The PDK used here is IHP SG13G2 with a modified .lib file: the timing, capacitance and power values were changed, while the .lef, .gds and wire RC files are unchanged. All results below are for the modified .lib, and differ from what the original PDK gives.

`config.mk`:
```
export PLATFORM = ihp-sg13g2
export DESIGN_NAME = instr_fetch_unit
export DESIGN_NICKNAME = d
export VERILOG_FILES = /design/src/rtl/fetch_pkg.sv /design/src/rtl/fetch_pc_sel.sv /design/src/rtl/instr_fetch_unit.sv
export SDC_FILE = /design/constraint.sdc
export NUM_CORES = 1
export LEC_CHECK = 0
export ABC_CLOCK_PERIOD_IN_PS = 1900
export BUFFER_PORTS_ARGS = -buffer_cell sg13g2_buf_2
export CELL_PAD_IN_SITES_DETAIL_PLACEMENT = 0
export CELL_PAD_IN_SITES_GLOBAL_PLACEMENT = 1
export CORE_MARGIN = 20
export CORE_UTILIZATION = 36
export DETAILED_ROUTE_END_ITERATION = 7
export GPL_TIMING_DRIVEN = 0
export LIB_FILES = /design/modified/sg13g2_stdcell_typ_1p20V_25C.lib
export PLACE_DENSITY = 0.8
export REMOVE_ABC_BUFFERS = 1
export SYNTH_ARGS = -nofsm -noshare
export SYNTH_HDL_FRONTEND = slang
export SYNTH_SLANG_ARGS = --single-unit
```
`constraint.sdc`:
```
create_clock -name clk_i -period 1.9 [get_ports clk_i]
set_clock_uncertainty 0.05 [all_clocks]
set_input_delay 0.19 -clock clk_i [delete_from_list [all_inputs] [get_ports clk_i]]
set_output_delay 0.19 -clock clk_i [all_outputs]
set_load 0.02 [all_outputs]
```
`src/rtl/fetch_pkg.sv`:
```
// Shared types and constants for the instruction fetch stage.
package fetch_pkg;

    localparam int unsigned ADDR_W = 32;
    localparam int unsigned DATA_W = 32;

    localparam logic [DATA_W-1:0] NOP_INSTR = 32'h0000_0013;
    localparam logic [ADDR_W-1:0] PC_INCR   = 32'd4;

    typedef enum logic [1:0] {
        IDLE = 2'd0,
        REQ  = 2'd1,
        WAIT = 2'd2,
        HOLD = 2'd3
    } fetch_state_e;

endpackage

```
`src/rtl/fetch_pc_sel.sv`:
```
// Fetch PC register: redirect beats sequential increment, targets word-aligned.
module fetch_pc_sel
    import fetch_pkg::*;
#(
    parameter logic [ADDR_W-1:0] RESET_PC = 32'h0000_0000
) (
    input  logic              clk,
    input  logic              rst,
    input  logic              redirect,
    input  logic [ADDR_W-1:0] redirect_pc,
    input  logic              advance,
    output logic [ADDR_W-1:0] pc_q,
    output logic              misaligned
);

    // PC update and one-cycle misalignment flag for accepted redirects
    always_ff @(posedge clk or posedge rst) begin
        if (rst) begin
            pc_q       <= RESET_PC;
            misaligned <= 1'b0;
        end else begin
            misaligned <= redirect && (redirect_pc[1:0] != 2'b00);
            if (redirect) begin
                pc_q <= {redirect_pc[ADDR_W-1:2], 2'b00};
            end else if (advance) begin
                pc_q <= pc_q + PC_INCR;
            end
        end
    end

endmodule

```
`src/rtl/instr_fetch_unit.sv`:
```
// Fetch stage: one outstanding imem request, squashes stale responses on redirect.
module instr_fetch_unit #(
    parameter logic [31:0] RESET_PC  = 32'h0000_0000,
    parameter logic [31:0] NOP_INSTR = fetch_pkg::NOP_INSTR
) (
    input  logic        clk_i,
    input  logic        rst_i,
    output logic        imem_req_o,
    output logic [31:0] imem_addr_o,
    input  logic        imem_gnt_i,
    input  logic        imem_rvalid_i,
    input  logic [31:0] imem_rdata_i,
    input  logic        redirect_i,
    input  logic [31:0] redirect_pc_i,
    output logic        instr_valid_o,
    input  logic        instr_ready_i,
    output logic [31:0] instruction_o,
    output logic [31:0] pc_o,
    output logic        misaligned_o
);

    import fetch_pkg::*;

    fetch_state_e      state_q, state_d;
    logic              squash_q, squash_d;
    logic              valid_d;
    logic [DATA_W-1:0] instr_d;
    logic [ADDR_W-1:0] pc_out_d;
    logic [ADDR_W-1:0] pc_q;
    logic              redir_take;
    logic              advance;

    fetch_pc_sel #(
        .RESET_PC(RESET_PC)
    ) u_pc_sel (
        .clk        (clk_i),
        .rst        (rst_i),
        .redirect   (redir_take),
        .redirect_pc(redirect_pc_i),
        .advance    (advance),
        .pc_q       (pc_q),
        .misaligned (misaligned_o)
    );

    // Memory request side is decoded from state and PC only
    assign imem_req_o  = (state_q == REQ);
    assign imem_addr_o = pc_q;

    // State, squash flag and decode-facing output registers
    always_ff @(posedge clk_i or posedge rst_i) begin
        if (rst_i) begin
            state_q       <= IDLE;
            squash_q      <= 1'b0;
            instr_valid_o <= 1'b0;
            instruction_o <= NOP_INSTR;
            pc_o          <= RESET_PC;
        end else begin
            state_q       <= state_d;
            squash_q      <= squash_d;
            instr_valid_o <= valid_d;
            instruction_o <= instr_d;
            pc_o          <= pc_out_d;
        end
    end

    // Next-state logic; a redirect overrides every other transition
    always_comb begin
        state_d    = state_q;
        squash_d   = squash_q;
        valid_d    = instr_valid_o;
        instr_d    = instruction_o;
        pc_out_d   = pc_o;
        redir_take = 1'b0;
        advance    = 1'b0;

        unique case (state_q)
            IDLE: begin
                state_d = REQ;
            end
            REQ: begin
                if (redirect_i) begin
                    redir_take = 1'b1;
                    if (imem_gnt_i) begin
                        squash_d = 1'b1;
                        state_d  = WAIT;
                    end
                end else if (imem_gnt_i) begin
                    state_d = WAIT;
                end
            end
            WAIT: begin
                if (redirect_i) begin
                    redir_take = 1'b1;
                    if (imem_rvalid_i) begin
                        squash_d = 1'b0;
                        state_d  = REQ;
                    end else begin
                        squash_d = 1'b1;
                    end
                end else if (imem_rvalid_i) begin
                    if (squash_q) begin
                        squash_d = 1'b0;
                        state_d  = REQ;
                    end else begin
                        instr_d  = imem_rdata_i;
                        pc_out_d = pc_q;
                        valid_d  = 1'b1;
                        state_d  = HOLD;
                    end
                end
            end
            HOLD: begin
                if (redirect_i) begin
                    redir_take = 1'b1;
                    valid_d    = 1'b0;
                    state_d    = REQ;
                end else if (instr_ready_i) begin
                    valid_d = 1'b0;
                    advance = 1'b1;
                    state_d = REQ;
                end
            end
            default: begin
                state_d = IDLE;
            end
        endcase
    end

endmodule

```
`ihp-sg13g2_excerpts/config.mk`:
```
# Some lines of ihp-sg13g2/config.mk
# A value set with ?= is a default, which the design's own settings replace.
export DONT_USE_CELLS += \
sg13g2_lgcp_1 \
sg13g2_sighold \
sg13g2_slgcp_1 \
sg13g2_dfrbp_2
export MIN_ROUTING_LAYER    ?= Metal2
export MAX_ROUTING_LAYER    ?= Metal5
```
`ihp-sg13g2_excerpts/tech.lef`:
```
# Some lines of ihp-sg13g2/lef/sg13g2_tech.lef
LAYER Metal2
  TYPE ROUTING ;
  DIRECTION VERTICAL ;
  PITCH 0.48 ;
  WIDTH 0.20 ;
END Metal2
LAYER Metal3
  TYPE ROUTING ;
  DIRECTION HORIZONTAL ;
  PITCH 0.42 ;
  WIDTH 0.20 ;
END Metal3
LAYER Metal4
  TYPE ROUTING ;
  DIRECTION VERTICAL ;
  PITCH 0.48 ;
  WIDTH 0.20 ;
END Metal4
LAYER Metal5
  TYPE ROUTING ;
  DIRECTION HORIZONTAL ;
  PITCH 0.42 ;
  WIDTH 0.20 ;
END Metal5
# Some lines of ihp-sg13g2/lef/sg13g2_stdcell.lef
SITE CoreSite
  CLASS CORE ;
  SIZE 0.48 BY 3.78 ;
END CoreSite
```
`ihp-sg13g2_excerpts/setRC.tcl`:
```
# Some lines of ihp-sg13g2/setRC.tcl
# Resistance in kohm and capacitance in pF, per um of wire. Final timing uses extracted values instead.
set_layer_rc -layer Metal2 -resistance 2.53519E-03 -capacitance 1.69121E-04
set_layer_rc -layer Metal3 -resistance 1.54329E-03 -capacitance 1.82832E-04
set_layer_rc -layer Metal4 -resistance 6.31424E-04 -capacitance 1.66454E-04
set_layer_rc -layer Metal5 -resistance 6.84051E-04 -capacitance 8.57431E-05
set_wire_rc -signal -resistance 2.07259E-03 -capacitance 1.73072E-04
set_wire_rc -clock -resistance 2.48603E-03 -capacitance 1.44812E-04
```
`ihp-sg13g2_excerpts/modified/cells.lib`:
```
/* modified .lib: these are not the original PDK's values */
/* An excerpt, not the whole library; the values are the modified ones that the flow read. Cells:
   for some kinds of gate, the type with the most total area after synthesis (run 1). Some cells of
   the worst setup path after synthesis (run 1) are included. Some of that path's arcs have their
   delay table, with only the index points near the path's slews and loads. Of an arc's conditions,
   only those that set its delay on the path are kept. The other tables are samples, cut to their
   first index points. Other cells, attributes and tables are omitted. */
/* /design/modified/sg13g2_stdcell_typ_1p20V_25C.lib (modified) */
library (sg13g2_stdcell_typ_1p20V_25C) {
  delay_model : table_lookup;
  capacitive_load_unit (1,pf);
  leakage_power_unit : "1pW";
  time_unit : "1ns";
  voltage_unit : "1V";
  input_threshold_pct_fall : 50;
  input_threshold_pct_rise : 50;
  nom_voltage : 1.2;
  output_threshold_pct_fall : 50;
  output_threshold_pct_rise : 50;
  slew_lower_threshold_pct_fall : 20;
  slew_lower_threshold_pct_rise : 20;
  slew_upper_threshold_pct_fall : 80;
  slew_upper_threshold_pct_rise : 80;
  power_lut_template (POWER_7x7ds1) {
    variable_1 : input_transition_time;
    variable_2 : total_output_net_capacitance;
  }
  lu_table_template (TIMING_DELAY_7x7ds1) {
    variable_1 : input_net_transition;
    variable_2 : total_output_net_capacitance;
  }
  power_lut_template (passive_POWER_7x1ds1) {
    variable_1 : input_transition_time;
  }
  cell (sg13g2_a21oi_1) {
    area : 9.072;
    cell_leakage_power : 69.831;
    pin (Y) {
      direction : "output";
      function : "!((A1*A2)+B1)";
      timing () {
        related_pin : "A1";
        timing_sense : negative_unate;
        timing_type : combinational;
        cell_rise (TIMING_DELAY_7x7ds1) {
          index_1 ("0.0186, 0.0966");
          index_2 ("0.001, 0.0234, 0.039");
          values ( \
            "0.03659, 0.139388, 0.209614", \
            "0.0566653, 0.164706, 0.235263" \
          );
        }
      }
    }
    pin (A1) {
      direction : "input";
      capacitance : 0.00229058;
      rise_capacitance : 0.0022693;
      fall_capacitance : 0.00231186;
    }
    pin (A2) {
      direction : "input";
      capacitance : 0.00231761;
      rise_capacitance : 0.00235282;
      fall_capacitance : 0.0022824;
    }
    pin (B1) {
      direction : "input";
      capacitance : 0.0021875;
      rise_capacitance : 0.00224109;
      fall_capacitance : 0.00213392;
    }
  }
  cell (sg13g2_and2_1) {
    area : 9.072;
    cell_leakage_power : 147.243;
    pin (X) {
      direction : "output";
      function : "(A*B)";
      timing () {
        related_pin : "A";
        timing_sense : positive_unate;
        timing_type : combinational;
        cell_rise (TIMING_DELAY_7x7ds1) {
          index_1 ("0.0186, 0.0966, 0.174");
          index_2 ("0.001, 0.0234, 0.039");
          values ( \
            "0.0775681, 0.158046, 0.209178", \
            "0.11523, 0.196847, 0.24789", \
            "0.139945, 0.222528, 0.273836" \
          );
        }
      }
    }
    pin (A) {
      direction : "input";
      capacitance : 0.00259341;
      rise_capacitance : 0.00259526;
      fall_capacitance : 0.00259155;
    }
    pin (B) {
      direction : "input";
      capacitance : 0.00258684;
      rise_capacitance : 0.00264129;
      fall_capacitance : 0.00253239;
    }
  }
  cell (sg13g2_buf_1) {
    area : 7.2576;
    cell_leakage_power : 118.039;
    pin (X) {
      direction : "output";
      function : "A";
    }
    pin (A) {
      direction : "input";
      capacitance : 0.00219549;
      rise_capacitance : 0.00222395;
      fall_capacitance : 0.00216703;
    }
  }
  cell (sg13g2_buf_2) {
    area : 9.072;
    pin (X) {
      direction : "output";
      function : "A";
      timing () {
        related_pin : "A";
        timing_sense : positive_unate;
        timing_type : combinational;
        cell_rise (TIMING_DELAY_7x7ds1) {
          index_1 ("0.0966, 0.174, 0.3294");
          index_2 ("0.001, 0.0468, 0.078");
          values ( \
            "0.0878979, 0.15484, 0.195934", \
            "0.110669, 0.179003, 0.22016", \
            "0.143624, 0.215934, 0.256421" \
          );
        }
      }
    }
    pin (A) {
      direction : "input";
      capacitance : 0.00254068;
      rise_capacitance : 0.00258311;
      fall_capacitance : 0.00249825;
    }
  }
  cell (sg13g2_dfrbpq_1) {
    area : 48.9888;
    cell_leakage_power : 479.885;
    pin (Q) {
      direction : "output";
      function : "IQ";
      timing () {
        related_pin : "CLK";
        timing_sense : non_unate;
        timing_type : rising_edge;
        cell_rise (TIMING_DELAY_7x7ds1) {
          index_1 ("0.0186, 0.0966");
          index_2 ("0.0234, 0.039, 0.0648");
          values ( \
            "0.17946, 0.214546, 0.272761", \
            "0.210359, 0.245539, 0.303463" \
          );
        }
      }
    }
    pin (CLK) {
      direction : "input";
      capacitance : 0.00268659;
      rise_capacitance : 0.00288027;
      fall_capacitance : 0.00246063;
      internal_power () {
        rise_power (passive_POWER_7x1ds1) {
          index_1 ("0.0186, 0.0966");
          values ( \
            "0.0171225, 0.0165238" \
          );
        }
      }
    }
    pin (D) {
      direction : "input";
      capacitance : 0.00137703;
      rise_capacitance : 0.00136724;
      fall_capacitance : 0.00138683;
    }
    pin (RESET_B) {
      direction : "input";
      capacitance : 0.00493406;
      rise_capacitance : 0.00494369;
      fall_capacitance : 0.00492603;
    }
    ff (IQ,IQN) {
      clear : "RESET_B'";
      clocked_on : "CLK";
      next_state : "D";
    }
  }
  cell (sg13g2_inv_1) {
    area : 5.4432;
    cell_leakage_power : 47.8824;
    pin (Y) {
      direction : "output";
      function : "!(A)";
      timing () {
        related_pin : "A";
        timing_sense : negative_unate;
        timing_type : combinational;
        cell_rise (TIMING_DELAY_7x7ds1) {
          index_1 ("0.0186, 0.0966, 0.174");
          index_2 ("0.001, 0.0234, 0.039");
          values ( \
            "0.0215929, 0.0891417, 0.134544", \
            "0.0418251, 0.133748, 0.180959", \
            "0.0519323, 0.169082, 0.221799" \
          );
        }
      }
    }
    pin (A) {
      direction : "input";
      capacitance : 0.00200722;
      rise_capacitance : 0.00204344;
      fall_capacitance : 0.001971;
    }
  }
  cell (sg13g2_mux2_1) {
    area : 18.144;
    cell_leakage_power : 167.511;
    pin (X) {
      direction : "output";
      function : "(!S*A0)+(S*A1)";
      timing () {
        related_pin : "A0";
        timing_sense : positive_unate;
        timing_type : combinational;
        cell_rise (TIMING_DELAY_7x7ds1) {
          index_1 ("0.0186, 0.0966, 0.174");
          index_2 ("0.001, 0.0234, 0.039");
          values ( \
            "0.0940926, 0.1782, 0.231068", \
            "0.136389, 0.220893, 0.273875", \
            "0.165171, 0.250739, 0.303891" \
          );
        }
      }
      internal_power () {
        related_pin : "S";
        rise_power (POWER_7x7ds1) {
          index_1 ("0.0186, 0.0966");
          index_2 ("0.001, 0.0234");
          values ( \
            "0.0138875, 0.0144698", \
            "0.0137477, 0.0143005" \
          );
        }
      }
    }
    pin (A0) {
      direction : "input";
      capacitance : 0.00208541;
      rise_capacitance : 0.00211726;
      fall_capacitance : 0.00205356;
    }
    pin (A1) {
      direction : "input";
      capacitance : 0.00216346;
      rise_capacitance : 0.00219518;
      fall_capacitance : 0.00213174;
    }
    pin (S) {
      direction : "input";
      capacitance : 0.00378773;
      rise_capacitance : 0.00382244;
      fall_capacitance : 0.00375302;
    }
  }
  cell (sg13g2_nand2_1) {
    area : 7.2576;
    cell_leakage_power : 80.4331;
    pin (Y) {
      direction : "output";
      function : "!(A*B)";
    }
    pin (A) {
      direction : "input";
      capacitance : 0.00210673;
      rise_capacitance : 0.00213718;
      fall_capacitance : 0.00207628;
    }
    pin (B) {
      direction : "input";
      capacitance : 0.00217403;
      rise_capacitance : 0.0022601;
      fall_capacitance : 0.00208795;
    }
  }
  cell (sg13g2_nand4_1) {
    area : 10.8864;
    pin (Y) {
      direction : "output";
      function : "!(A*B*C*D)";
      timing () {
        related_pin : "C";
        timing_sense : negative_unate;
        timing_type : combinational;
        cell_fall (TIMING_DELAY_7x7ds1) {
          index_1 ("0.0966, 0.174, 0.3294");
          index_2 ("0.001, 0.0234, 0.039");
          values ( \
            "0.114276, 0.312941, 0.446928", \
            "0.133812, 0.341355, 0.476099", \
            "0.162668, 0.39239, 0.531436" \
          );
        }
      }
    }
    pin (A) {
      direction : "input";
      capacitance : 0.00209585;
      rise_capacitance : 0.0021188;
      fall_capacitance : 0.00207289;
    }
    pin (B) {
      direction : "input";
      capacitance : 0.00219755;
      rise_capacitance : 0.0022681;
      fall_capacitance : 0.00212699;
    }
    pin (C) {
      direction : "input";
      capacitance : 0.00221122;
      rise_capacitance : 0.00229105;
      fall_capacitance : 0.0021314;
    }
    pin (D) {
      direction : "input";
      capacitance : 0.00218952;
      rise_capacitance : 0.00227853;
      fall_capacitance : 0.00210052;
    }
  }
  cell (sg13g2_nor2_1) {
    area : 7.2576;
    cell_leakage_power : 47.2664;
    pin (Y) {
      direction : "output";
      function : "!(A+B)";
    }
    pin (A) {
      direction : "input";
      capacitance : 0.00261498;
      rise_capacitance : 0.00259047;
      fall_capacitance : 0.00263949;
    }
    pin (B) {
      direction : "input";
      capacitance : 0.00251039;
      rise_capacitance : 0.00257378;
      fall_capacitance : 0.00244699;
    }
  }
  cell (sg13g2_nor4_2) {
    area : 21.7728;
    pin (Y) {
      direction : "output";
      function : "!(A+B+C+D)";
      timing () {
        related_pin : "D";
        timing_sense : negative_unate;
        timing_type : combinational;
        cell_rise (TIMING_DELAY_7x7ds1) {
          index_1 ("0.0186, 0.0966, 0.174");
          index_2 ("0.001, 0.0468, 0.078");
          values ( \
            "0.0722284, 0.3943, 0.608565", \
            "0.100383, 0.424016, 0.639109", \
            "0.121116, 0.45569, 0.670574" \
          );
        }
      }
    }
    pin (A) {
      direction : "input";
      capacitance : 0.00495264;
      rise_capacitance : 0.00489542;
      fall_capacitance : 0.00500984;
    }
    pin (B) {
      direction : "input";
      capacitance : 0.00491676;
      rise_capacitance : 0.00490184;
      fall_capacitance : 0.00493167;
    }
    pin (C) {
      direction : "input";
      capacitance : 0.00487797;
      rise_capacitance : 0.00490213;
      fall_capacitance : 0.00485381;
    }
    pin (D) {
      direction : "input";
      capacitance : 0.00475921;
      rise_capacitance : 0.00491806;
      fall_capacitance : 0.00460036;
    }
  }
  cell (sg13g2_o21ai_1) {
    area : 9.072;
    cell_leakage_power : 138.038;
    pin (Y) {
      direction : "output";
      function : "!((A1+A2)*B1)";
      timing () {
        related_pin : "A2";
        timing_sense : negative_unate;
        timing_type : combinational;
        cell_rise (TIMING_DELAY_7x7ds1) {
          index_1 ("0.0186, 0.0966");
          index_2 ("0.001, 0.0234");
          values ( \
            "0.0526354, 0.194728", \
            "0.0791077, 0.226793" \
          );
        }
      }
    }
    pin (A1) {
      direction : "input";
      capacitance : 0.00256238;
      rise_capacitance : 0.00263278;
      fall_capacitance : 0.00249198;
    }
    pin (A2) {
      direction : "input";
      capacitance : 0.00253886;
      rise_capacitance : 0.00268093;
      fall_capacitance : 0.00239678;
    }
    pin (B1) {
      direction : "input";
      capacitance : 0.00243932;
      rise_capacitance : 0.00250771;
      fall_capacitance : 0.00237093;
    }
  }
  cell (sg13g2_or2_1) {
    area : 9.072;
    cell_leakage_power : 106.852;
    pin (X) {
      direction : "output";
      function : "(A+B)";
      timing () {
        related_pin : "A";
        timing_sense : positive_unate;
        timing_type : combinational;
        cell_rise (TIMING_DELAY_7x7ds1) {
          index_1 ("0.0186, 0.0966, 0.174");
          index_2 ("0.001, 0.0234");
          values ( \
            "0.047348, 0.102766", \
            "0.0785655, 0.134424", \
            "0.0986975, 0.155286" \
          );
        }
      }
    }
    pin (A) {
      direction : "input";
      capacitance : 0.00199969;
      rise_capacitance : 0.00199203;
      fall_capacitance : 0.00200733;
    }
    pin (B) {
      direction : "input";
      capacitance : 0.00186067;
      rise_capacitance : 0.00190266;
      fall_capacitance : 0.00181867;
    }
  }
  cell (sg13g2_tielo) {
    area : 7.2576;
    cell_leakage_power : 43.9645;
    pin (L_LO) {
      direction : "output";
      function : "0";
    }
  }
  cell (sg13g2_xor2_1) {
    area : 14.5152;
    cell_leakage_power : 192.21;
    pin (X) {
      direction : "output";
      function : "(A^B)";
      timing () {
        related_pin : "B";
        timing_sense : positive_unate;
        timing_type : combinational;
        when : "!A";
        cell_fall (TIMING_DELAY_7x7ds1) {
          index_1 ("0.0186, 0.0966, 0.174");
          index_2 ("0.001, 0.0234");
          values ( \
            "0.0874417, 0.153226", \
            "0.121152, 0.188497", \
            "0.144108, 0.213147" \
          );
        }
      }
      internal_power () {
        related_pin : "B";
        rise_power (POWER_7x7ds1) {
          index_1 ("0.0186, 0.0966, 0.174");
          index_2 ("0.001, 0.0234");
          values ( \
            "0.0138041, 0.0129907", \
            "0.0124503, 0.0123425", \
            "0.012148, 0.0121891" \
          );
        }
      }
    }
    pin (A) {
      direction : "input";
      capacitance : 0.00396424;
      rise_capacitance : 0.00401142;
      fall_capacitance : 0.00391705;
    }
    pin (B) {
      direction : "input";
      capacitance : 0.00354357;
      rise_capacitance : 0.00359957;
      fall_capacitance : 0.00348757;
    }
  }
}
```
Results with the modified .lib:
=== Yosys cells after proc, flatten, opt, wreduce, memory -nomap -nowiden ===
Cells that the tools add are included.

* Add/sub/neg operators: 1
* Equal/unequal tests: 10
* Muxes and demuxes: 27
* Bitwise gates (word level): 2
* Reduce and logical (&&, ||, !) cells: 11

{| class="wikitable"
|+ Operator list
! kind !! number
|-
| $mux W32 || 2
|-
| $add A32 B3 Y32 const B || 1
|-
| $mux W1 || 15
|-
| $mux W2 || 7
|-
| $pmux W2 S4 || 1
|-
| $reduce_and A4 Y1 || 2
|-
| $reduce_bool A2 Y1 || 4
|-
| $ne A2 B2 Y1 const B || 3
|-
| $ne A3 B3 Y1 const B || 2
|-
| $reduce_and A5 Y1 || 1
|-
| $eq A2 B2 Y1 const B || 2
|-
| $ne A2 B1 Y1 const B || 2
|-
| $pmux W1 S2 || 2
|-
| $reduce_and A3 Y1 || 1
|-
| $reduce_or A3 Y1 || 1
|-
| $eq A2 B1 Y1 const B || 1
|-
| $logic_not A2 Y1 || 1
|-
| $not A1 Y1 || 2
|-
| $logic_and A1 B1 Y1 || 1
|}

* Bits in registers: 101
* Bits of input ports: 70
* Output and inout port bits: 99
* Word-level logic and storage cells: 58

=== Logic depth before layout (Yosys ltp) ===
Gate-level depths: netlist (run 1).

* Depth in word-level cells: 5
* Depth in mapped cells: 7
* Depth with buffers taken out: 5

=== Hierarchy ===
From an unflattened synthesis (run 1), not the netlist that was laid out.

* Cells, all modules: 362
* Area, all modules: 8041.4 um^2

{| class="wikitable"
|+ By module, submodules not included
! module !! times used !! cells each !! area each (um^2) !! sequential area each (um^2)
|-
| instr_fetch_unit || 1 || 168 || 4893.4 || 3331.2
|-
| fetch_pc_sel || 1 || 194 || 3148.0 || 1518.7
|}

=== Worst setup path before layout (run 1) ===
OpenSTA, ideal clock, no wires.

* Path type: register to register
* Start: register u_pc_sel.pc_q[8]
* End: register u_pc_sel.pc_q[25]
* Library setup time: 102 ps
* Data arrival time: 1069 ps
* Slack: 679 ps
* Cell stages (with the launch flop): 7
* Cells stage by stage: dfrbpq_1 nand4_1 nor4_2 buf_2 nand4_1 xor2_1 o21ai_1

* Longest elaborated chain between the ends: 3

{| class="wikitable"
|+ Ends and longest elaborated chain
! element !! RTL line !! source
|-
| from (decl) || fetch_pc_sel.sv:12 || <nowiki>output logic [ADDR_W-1:0] pc_q,</nowiki>
|-
| from (signal assigned) || fetch_pc_sel.sv:24 || <nowiki>pc_q <= {redirect_pc[ADDR_W-1:2], 2'b00};</nowiki>
|-
| from (signal assigned) || fetch_pc_sel.sv:26 || <nowiki>pc_q <= pc_q + PC_INCR;</nowiki>
|-
| $add A32 B3 Y32 || fetch_pc_sel.sv:26 ||
|-
| $mux W32 || fetch_pc_sel.sv:25 || <nowiki>end else if (advance) begin</nowiki>
|-
| $mux W32 || fetch_pc_sel.sv:23 || <nowiki>if (redirect) begin</nowiki>
|}

No other way between the ends. The select of a mux whose other input is x is not followed.
A chain may end at the register's enable or synchronous reset.

=== Worst setup path after layout (run 1) ===
* Start: input imem_rvalid_i
* End: register instruction_o[12]

* Longest elaborated chain between the ends: 1

{| class="wikitable"
|+ Ends and longest elaborated chain
! element !! RTL line !! source
|-
| from (decl) || instr_fetch_unit.sv:11 || <nowiki>input logic imem_rvalid_i,</nowiki>
|-
| $reduce_and A4 Y1 (no line) || - ||
|-
| to (signal assigned) || instr_fetch_unit.sv:61 || <nowiki>instruction_o <= instr_d;</nowiki>
|-
| to (decl) || instr_fetch_unit.sv:17 || <nowiki>output logic [31:0] instruction_o,</nowiki>
|}

No other way between the ends.

=== Use of the excerpt's cells after synthesis (run 1) ===
{| class="wikitable"
|+ Cells by type
! cell !! number !! area of all instances (um^2)
|-
| dfrbpq_1 || 97 || 4751.9
|-
| mux2_1 || 60 || 1088.6
|-
| xor2_1 || 20 || 290.3
|-
| o21ai_1 || 30 || 272.2
|-
| nand2_1 || 34 || 246.8
|-
| nand4_1 || 14 || 152.4
|-
| nor2_1 || 17 || 123.4
|-
| buf_1 || 12 || 87.1
|-
| and2_1 || 9 || 81.6
|-
| a21oi_1 || 8 || 72.6
|-
| buf_2 || 8 || 72.6
|-
| inv_1 || 10 || 54.4
|-
| nor4_2 || 1 || 21.8
|-
| or2_1 || 2 || 18.1
|-
| tielo || 1 || 7.3
|-
| other types (13) || 42 || 451.6
|-
| total || 365 || 7792.7
|}

=== Cell delays on the worst setup path before layout (run 1) ===
OpenSTA, ideal clock, no wires.

* Path type: register to register
* Launch clock arrival: 0.0000 ns

{| class="wikitable"
|+ Arc by arc
! cell !! arc !! edge in and out !! input transition (ns) !! load capacitance (pF) !! arc delay (ns)
|-
| dfrbpq_1 || CLK to Q || rise to rise || 0.0000 || 0.0327 || 0.1931
|-
| nand4_1 || C to Y || rise to fall || 0.1138 || 0.0070 || 0.1728
|-
| nor4_2 || D to Y || fall to rise || 0.1367 || 0.0203 || 0.2497
|-
| buf_2 || A to X || rise to rise || 0.2747 || 0.0222 || 0.1648
|-
| nand4_1 || A to Y || rise to fall || 0.0603 || 0.0035 || 0.0997
|-
| xor2_1 || B to X || fall to fall || 0.0899 || 0.0024 || 0.1224
|-
| o21ai_1 || A2 to Y || fall to rise || 0.0522 || 0.0014 || 0.0664
|}

* Data arrival time: 1.0689 ns
* Data required time: 1.7483 ns
* Slack: 0.6794 ns

Results with the modified .lib:
==> run metrics, run 1 <==
Syn. warnings=1; # rows=38; Synth area leaders=dfrbpq_1 (61%), mux2_1 (14%), xor2_1 (3.7%), o21ai_1 (3.5%), nand2_1 (3.2%); grt ovf=0; Worst Path Arrival=1.91 ns; slew margin rel.=80.7%; tapcell count=0; wire length on Metal2=9.72 mm; Synth Flop Type=dfrbpq_1; count leader, synth=dfrbpq_1; fin area=0.0105 mm^2; Yosys reg bits=97; initial antenna violation count=0; gr usage total=7.10%; slowest stage delay, CP=0.33 ns; cells along the critical path=dlygate4sd3_1, buf_2, inv_1, nor3_1, nor2b_1, buf_1, buf_2, buf_1, buf_1, mux2_1; Syn Std Cell Area=0.00779 mm^2; Max Buffers Root-to-Sink=2; root buffer cell=buf_8; DRC=0; drt total wl=18.5 mm; Area Overhead vs Synth=34.5%; HPWL after DPL=14.7 mm; Setup TNS Final=0 ns; Metal4 Routed Length=71 um; Initial DRC Count=106; Port Buffers=164; post-CTS setup buffer count=0; share of cells above drive strength 1=33.6%; Reg clk slew, reported paths=0.03 ns; area post-placement=0.00945 mm^2; Crit Path Max Fanout=8; nets=652; Syn Area/Cell=21.4 um^2; top post-synthesis cells by count=dfrbpq_1 (97), mux2_1 (60), nand2_1 (34); Starting Density=36.9%; core area=0.0211 mm^2; final period utilization=94.1%; number of global-route vias before repair=3722; via count=3361; Netlist cell types=28; most frequent CP cell=buf_1; antenna viol nets, final=0; cts bufs inserted=17; CP Launch Type=input port; GP Congestion=0.536; drt pass-1 iters=4; first-pass GRT wire length=27.5 mm; sequential standard cell area=0.00475 mm^2; Ant. Diodes=0; Metal3 WL post-DR=8.71 mm; final setup fails=0; clock net sink count=97; Multi-input gate area=0.00282 mm^2; Synth top area share=61.0%; final hold slack=0.0159 ns; largest net degree at the start of global routing=17; max-fanout violation count=1; vias per cell=5.65; RSZ-0062 raised after global routing=false; Hold Violations, Final=0; shortest period the worst path allows=1.79 ns; fill cell count=1197; Worst-Skew Late Latency=0.27 ns; PwrDens=1040 mW/mm^2; register area share after synthesis=61.0%; VDD IR max=0.0125 V; fmax=0.559 GHz; number of max-cap violations=0; Least-Margin Pin Slew=0.485 ns; hold crit path type=input port to flop; WL per Instance=31.1 um; Cells after Synth=365; WS Path Type=input port to flop; leading area contributor after synthesis=dfrbpq_1; Die X-Extent=187 um; violated checks=fanout limit; nature of the critical path endpoint=flop; critical path's slowest cell=dlygate4sd3_1; IO Pins=169; Slew Limit Fails=0; run status=complete, but fails checks; Leak=590 nW; TritonCTS clock tree=done; CP Data Required Time=2.02 ns; CTS H-tree lvls=4; die height=187 um; die footprint=0.0350 mm^2
==> critical path, delay by kind of cell <==
family / cells / cell delay, ns
buf+inv: 7 / 1.14
mux: 1 / 0.24
simple gates: 2 / 0.33
==> cell usage in the layout (no fill, tap or decap), types with 5 or more instances in the layout <==
cell type      count
dlygate4sd3_1      9
buf_16            16
and2_1             9
inv_1             10
nor2_1            17
nand3_1           14
buf_1             41
a22oi_1            5
dfrbpq_1          97
nor2b_1            5
o21ai_1           30
nand2_1           34
xor2_1            20
nand4_1           14
buf_2            180
a21oi_1            8
mux2_1            60
==> cell families after synthesis <==
kind of cell / count (synthesis) / share of synthesized area, %
and+or+nand+nor: 109 / 12.4
muxes: 60 / 14.0
DFF: 97 / 61.0
AOI/OAI and AO/OA: 44 / 5.31
xor gates and xnor gates: 24 / 4.47
buffers and inverters: 30 / 2.75
other: 1 / 0.0931
==> metal layers <==
metal,track usage (%),vias to the layer above,share of wire (%)
Metal4,0,0,0.38
Metal2,17.0,1551,53
Metal3,11.9,25,47
Metal5,0,-,0
Metal1,-,1785,-
==> sequential cells by signal (all words and copies together) (netlist names) <==
signal	cells
state_q	2
instr_valid_o	1
u_pc_sel.misaligned	1
instruction_o	32
squash_q	1
u_pc_sel.pc_q	30
pc_o	30
==> final timing paths <==
check                                 start  cells after the start  slack [ns]                end
max                           imem_rvalid_i                     10        0.11  instruction_o[12]
min                        redirect_pc_i[5]                      3        0.02   u_pc_sel.pc_q[5]
max reg2reg                      state_q[1]                      8        0.15  instruction_o[12]
min reg2reg                instruction_o[4]                      2        0.20   instruction_o[4]
max in group asynchronous             rst_i                      6        0.96  instruction_o[29]
min in group asynchronous             rst_i                      4        0.30  u_pc_sel.pc_q[12]
==> through the flow <==
step                      setup WS (ns)  std cells  total power [mW]  utilization, %
after global routing           0.000881        595              11.3            49.7
after floorplan                  -0.908        348              7.77               -
after global placement            -1.97        512              8.75            43.3
after CTS                        0.0449        595              11.0            49.7
after detailed placement        -0.0543        554              8.77            44.8
final                             0.112        595              10.9            49.7
==> power breakdown <==
part           switching (mW)  internal (mW)
Combinational            1.02           1.21
Clock                   0.629           1.55
Sequential              0.370           6.10
Total                    2.02           8.86
==> repair_timing <==
| item | in CTS | in global routing |
|---|---|---|
| endpoints found under the hold margin | 9 | 0 |
| resized for setup | 0 | 1 |
| setup endpoints to repair | 0 | 4 |
| hold buffers | 9 | 0 |
==> cell type report <==
cell class / instances / area share (%)
Sequential cell: 97 / 45.3
Multi-Input combinational cell: 237 / 26.9
Timing Repair Buffer: 215 / 18.5
Clock buffer: 32 / 8.45
Inverter: 10 / 0.519
Tie cell: 4 / 0.277
Note: power is estimated with default switching activity, not from simulation.
==> run 2, diff against run 1 <==
--- a/config.mk
+++ b/config.mk
@@ -5,7 +5,7 @@
 export SDC_FILE = /design/constraint.sdc
 export NUM_CORES = 1
 export LEC_CHECK = 0
-export ABC_CLOCK_PERIOD_IN_PS = 1900
+export ABC_CLOCK_PERIOD_IN_PS = 1590
 export BUFFER_PORTS_ARGS = -buffer_cell sg13g2_buf_2
 export CELL_PAD_IN_SITES_DETAIL_PLACEMENT = 0
 export CELL_PAD_IN_SITES_GLOBAL_PLACEMENT = 1
==> constraint.sdc (replaced) <==
create_clock -name clk_i -period 1.59 [get_ports clk_i]
set_clock_uncertainty 0.05 [all_clocks]
set_input_delay 0.159 -clock clk_i [delete_from_list [all_inputs] [get_ports clk_i]]
set_output_delay 0.159 -clock clk_i [all_outputs]
set_load 0.02 [all_outputs]
Results with the modified .lib:
==> run 2 against run 1 <==
Net effect: the flow still finishes with violations (fanout limit); wire length rose by 1.9%; cell area increased by 3.5%; die area unchanged; sequential cell count is the same; first-iteration DRC count up 7.5%; register-to-register slack got worse by 0.02 ns; largest cell class unchanged; highest routed layer unchanged; utilization up 1.7 points; worst hold slack better by 0.0032 ns; total power rose by 20%.
==> run metrics, run 2 (synthesis results as in run 1) <==
run status=complete, but fails checks; violated checks=fanout limit; most frequent cells in the layout=buf_2 (185), dfrbpq_1 (97), mux2_1 (60); Worst Path Arrival=1.64 ns; sequential standard cell area=0.00475 mm^2; drt pass-1 iters=4; shortest period the worst path allows=1.52 ns; final period utilization=95.6%; initial antenna violation count=0; P_int=10.6 mW; Area Overhead vs Synth=39.2%; cells along the critical path=dlygate4sd3_1, buf_2, inv_1, nor3_2, nor2b_2, buf_4, buf_2, buf_1, buf_2, mux2_1; # rows=38; most frequent CP cell=buf_2; WS Path Type=input port to flop; wire length on Metal2=10.0 mm; nature of the critical path endpoint=flop; Reg power frac=59.2%; tapcell count=0; antenna viol nets, final=0; via count=3437; Sw Pwr=2.44 mW; dpl ws=-0.333 ns; cts bufs inserted=17; Regs by FF count=instruction_o x32, pc_o x30, u_pc_sel.pc_q x30; GP Congestion=0.536; Final WS setup=0.0692 ns; Largest register FFs=32; Sw Share=18.7%; HPWL after DPL=14.7 mm; Reg clk slew, reported paths=0.03 ns; Slew Limit Fails=0; root buffer cell=buf_8; fill cell count=1163; die footprint=0.0350 mm^2; Logic pwr share=20.8%; die height=187 um; final hold slack=0.0191 ns; max-fanout violation count=1; IO Pins=169; Max Buffers Root-to-Sink=2; worst path bufs/invs=7; Setup TNS Final=0 ns; grt ovf=0; Worst-Skew Late Latency=0.27 ns; first-pass GRT wire length=27.9 mm; Die X-Extent=187 um; Port Buffers=164; number of max-cap violations=0; Crit path max-delay family=buffers and inverters; Hold Violations, Final=0; Starting Density=36.9%; core area=0.0211 mm^2; CP Data Required Time=1.71 ns; RSZ-0062 raised after global routing=false; clock net sink count=97; vias per cell=5.58; WL per Instance=30.6 um; Multi-input gate area=0.00283 mm^2; drt total wl=18.9 mm; share of cells above drive strength 1=33.9%; Leak=584 nW; CTS H-tree lvls=4; Ant. Diodes=0; hold crit path type=input port to flop; CP Launch Type=input port; Power, Total=13.1 mW; Metal4 Routed Length=76 um; slew margin rel.=80.0%; number of global-route vias before repair=3797; nets=673; slowest stage delay, CP=0.33 ns; Initial DRC Count=114; Crit Path Max Fanout=8; Largest Register=instruction_o; Worst R2R Setup Slack=0.13 ns; final setup fails=0; largest net degree at the start of global routing=17; Least-Margin Pin Slew=0.502 ns; Metal3 WL post-DR=8.76 mm; PwrDens=1200 mW/mm^2; VDD IR max=0.0150 V; gr usage total=7.18%; critical path's slowest cell=dlygate4sd3_1; TritonCTS clock tree=done; DRC=0; Clk pwr share=20.0%; commonest non-fill, non-tap cell in the layout=buf_2; fmax=0.658 GHz
[run 2: what timing repair did]
| item | in CTS | in global routing |
|---|---|---|
| setup endpoints to repair | 24 | 11 |
| hold buffers | 28 | 1 |
| hold endpoints to repair | 28 | 1 |
| resized for setup | 7 | 3 |
| setup buffers | 0 | 1 |
[run 2: cell type report]
cell class / instances / area share, %
clock buffer: 32 / 8.16
timing repair buffer: 236 / 21.2
sequential: 97 / 43.8
inverter: 10 / 0.502
tie: 4 / 0.268
multi-input combinational: 237 / 26.1
[run 2: power by group through the flow]
| stage | Sequential [mW] | Clock (mW) | Combinational [mW] |
|---|---|---|---|
| after floorplan | 8.22 | 0 | 1.07 |
| after global placement | 7.78 | 0 | 2.68 |
| after detailed placement | 7.78 | 0 | 2.70 |
| after CTS | 7.74 | 2.65 | 2.76 |
| after global routing | 7.84 | 2.74 | 2.94 |
| final | 7.73 | 2.61 | 2.72 |
[run 2: worst min-delay path, stage by stage]
cell	delay, ns
buf_2	0.05
o21ai_1	0.08
a21oi_1	0.02
[run 2: per-layer routing]
| metal | GRT usage (%) | vias up | share of wire, % |
|---|---|---|---|
| Metal1 | - | 1829 | - |
| Metal2 | 17.3 | 1585 | 53 |
| Metal3 | 12.0 | 23 | 46 |
| Metal4 | 0 | 0 | 0.40 |
| Metal5 | 0 | - | 0 |
[run 2: worst paths after layout]
kind | to | startpoint | cells past startpoint
max | instruction_o[12] | imem_rvalid_i | 10
min | u_pc_sel.pc_q[3] | redirect_pc_i[3] | 3
max reg2reg | u_pc_sel.pc_q[30] | state_q[1] | 8
min reg2reg | instruction_o[4] | instruction_o[4] | 2
max in group asynchronous | instruction_o[29] | rst_i | 6
min in group asynchronous | u_pc_sel.pc_q[12] | rst_i | 4
[run 2: metrics by stage]
stage	area [um^2]	cells	utilization, %
detailed placement	9450	554	44.8
global placement	9140	512	43.3
finish	10900	616	51.4
floorplan	7650	348	-
global route	10900	616	51.4
CTS	10800	614	51.3
==> run 3, diff against run 2 <==
--- a/config.mk
+++ b/config.mk
@@ -7,10 +7,8 @@
 export LEC_CHECK = 0
 export ABC_CLOCK_PERIOD_IN_PS = 1590
 export BUFFER_PORTS_ARGS = -buffer_cell sg13g2_buf_2
-export CELL_PAD_IN_SITES_DETAIL_PLACEMENT = 0
-export CELL_PAD_IN_SITES_GLOBAL_PLACEMENT = 1
 export CORE_MARGIN = 20
-export CORE_UTILIZATION = 36
+export CORE_UTILIZATION = 45
 export DETAILED_ROUTE_END_ITERATION = 7
 export GPL_TIMING_DRIVEN = 0
 export LIB_FILES = /design/modified/sg13g2_stdcell_typ_1p20V_25C.lib
Results with the modified .lib:
==> run 3 against run 2 <==
Net effect: the run still ends with fanout limit unresolved; utilization is 14 points higher; wire length grew 10%; total power shrank 6.0%; critical path type is now flop to flop.
==> run metrics, run 3 (synthesis results as in run 1) <==
die height=172 um; Least-Margin Pin Slew=0.513 ns; TritonCTS clock tree=done; Largest register FFs=32; shortest period the worst path allows=1.55 ns; Hold Violations, Final=0; cts bufs inserted=17; core area=0.0168 mm^2; most frequent cells in the layout=buf_2 (188), dfrbpq_1 (97), dlygate4sd3_1 (64); initial antenna violation count=0; Ant. Diodes=0; Starting Density=46.3%; drt total wl=20.8 mm; number of global-route vias before repair=3925; Max Buffers Root-to-Sink=2; root buffer cell=buf_4; die footprint=0.0294 mm^2; Setup TNS Final=0 ns; Reg clk slew, reported paths=0.04 ns; drt pass-1 iters=4; wire length on Metal2=11.2 mm; Worst Path Arrival=1.69 ns; Metal3 WL post-DR=9.19 mm; Worst-Skew Late Latency=0.31 ns; CTS H-tree lvls=4; fill cell count=744; first-pass GRT wire length=30.0 mm; commonest non-fill, non-tap cell in the layout=buf_2; PwrDens=1110 mW/mm^2; WL per Instance=32.0 um; largest net degree at the start of global routing=17; Multi-input gate area=0.00285 mm^2; Largest Register=instruction_o; Initial DRC Count=191; final setup fails=0; GP Congestion=0.535; hold crit path type=input port to flop; nature of the critical path endpoint=flop; via count=3708; final period utilization=97.3%; max-fanout violation count=1; sequential standard cell area=0.00475 mm^2; violated checks=fanout limit; Crit Path Max Fanout=8; HPWL after DPL=14.7 mm; Slew Limit Fails=0; Area Overhead vs Synth=42.3%; number of max-cap violations=0; antenna viol nets, final=0; fmax=0.647 GHz; share of cells above drive strength 1=33.0%; Port Buffers=164; # placed instances=554; gr usage total=9.28%; VDD IR max=0.0132 V; CP Data Required Time=1.74 ns; slew margin rel.=79.5%; Leak=384 nW; CP Launch Type=flop; Metal4 Routed Length=466 um; clock net sink count=97; WS Path Type=flop to flop; grt ovf=0; Regs by FF count=instruction_o x32, pc_o x30, u_pc_sel.pc_q x30; tapcell count=0; vias per cell=5.70; non-filler cells, final=651; DRC=0; nets=708; # rows=34; IO Pins=169; Die X-Extent=172 um; run status=complete, but fails checks
==> run 3: cell types whose count changed in the layout (fill, tap and decap cells not counted), sizes merged <==
cell         previous run  this run
dlygate4sd3            29        64
==> run 3: repair_timing <==
action,4_1_cts,5_1_grt
hold buffers,61,3
gates cloned,0,0
hold endpoints to repair,60,3
setup buffers,1,0
setup endpoints to repair,33,51
gates resized for setup,7,11
==> run 3: layout make-up <==
cell class / count / area share [%]
timing repair buffer: 271 / 25.9
clock buffer: 32 / 4.76
multi-input combinational: 237 / 25.7
inverter: 10 / 0.491
sequential: 97 / 42.8
tie: 4 / 0.262
==> run 3: worst paths after layout <==
| path | startpoint | endpoint | slack, ns | cells after the start |
|---|---|---|---|---|
| worst min-delay path | instr_ready_i | instr_valid_o | 0.02 | 4 |
| worst min register to register | instr_valid_o | instr_valid_o | 0.20 | 2 |
| min in group asynchronous | rst_i | pc_o[12] | 0.28 | 4 |
| worst max register to register | state_q[1] | instruction_o[17] | 0.04 | 8 |
| worst max-delay path | state_q[1] | instruction_o[17] | 0.04 | 8 |
| max in group asynchronous | rst_i | pc_o[19] | 0.59 | 6 |
==> run 3: metal layers <==
| metal | track usage [%] | part of all wire, % |
|---|---|---|
| Metal2 | 23.7 | 54 |
| Metal3 | 14.2 | 44 |
| Metal4 | 0.392 | 2.2 |
| Metal5 | 0 | 0 |
==> run 3: metrics by stage <==
stage	power [mW]	area (um^2)	util, %	setup WS [ns]	hold WS [ns]
after floorplan	9.29	7650	-	-1.19	0.165
after global placement	10.4	9140	54.3	-2.29	0.194
after detailed placement	10.5	9450	56.1	-0.269	0.193
after CTS	12.2	11000	65.3	0.0158	0.00294
after global routing	12.7	11100	65.9	-0.0581	0.0161
final	12.3	11100	65.9	0.0435	0.0236
==> run 3: worst max-delay path, cell delays in order (launching register included) <==
cell and delay [ns]:
dfrbpq_1 0.21, nand2b_2 0.08, nor3_2 0.11, nor2b_2 0.16
buf_1 0.13, buf_2 0.15, buf_2 0.14, buf_2 0.16
mux2_1 0.26
==> run 3: power breakdown <==
group          total, mW  switching (mW)  internal (mW)
logic               2.88            1.34           1.55
registers           7.74           0.463           7.28
clock network       1.66           0.627           1.03
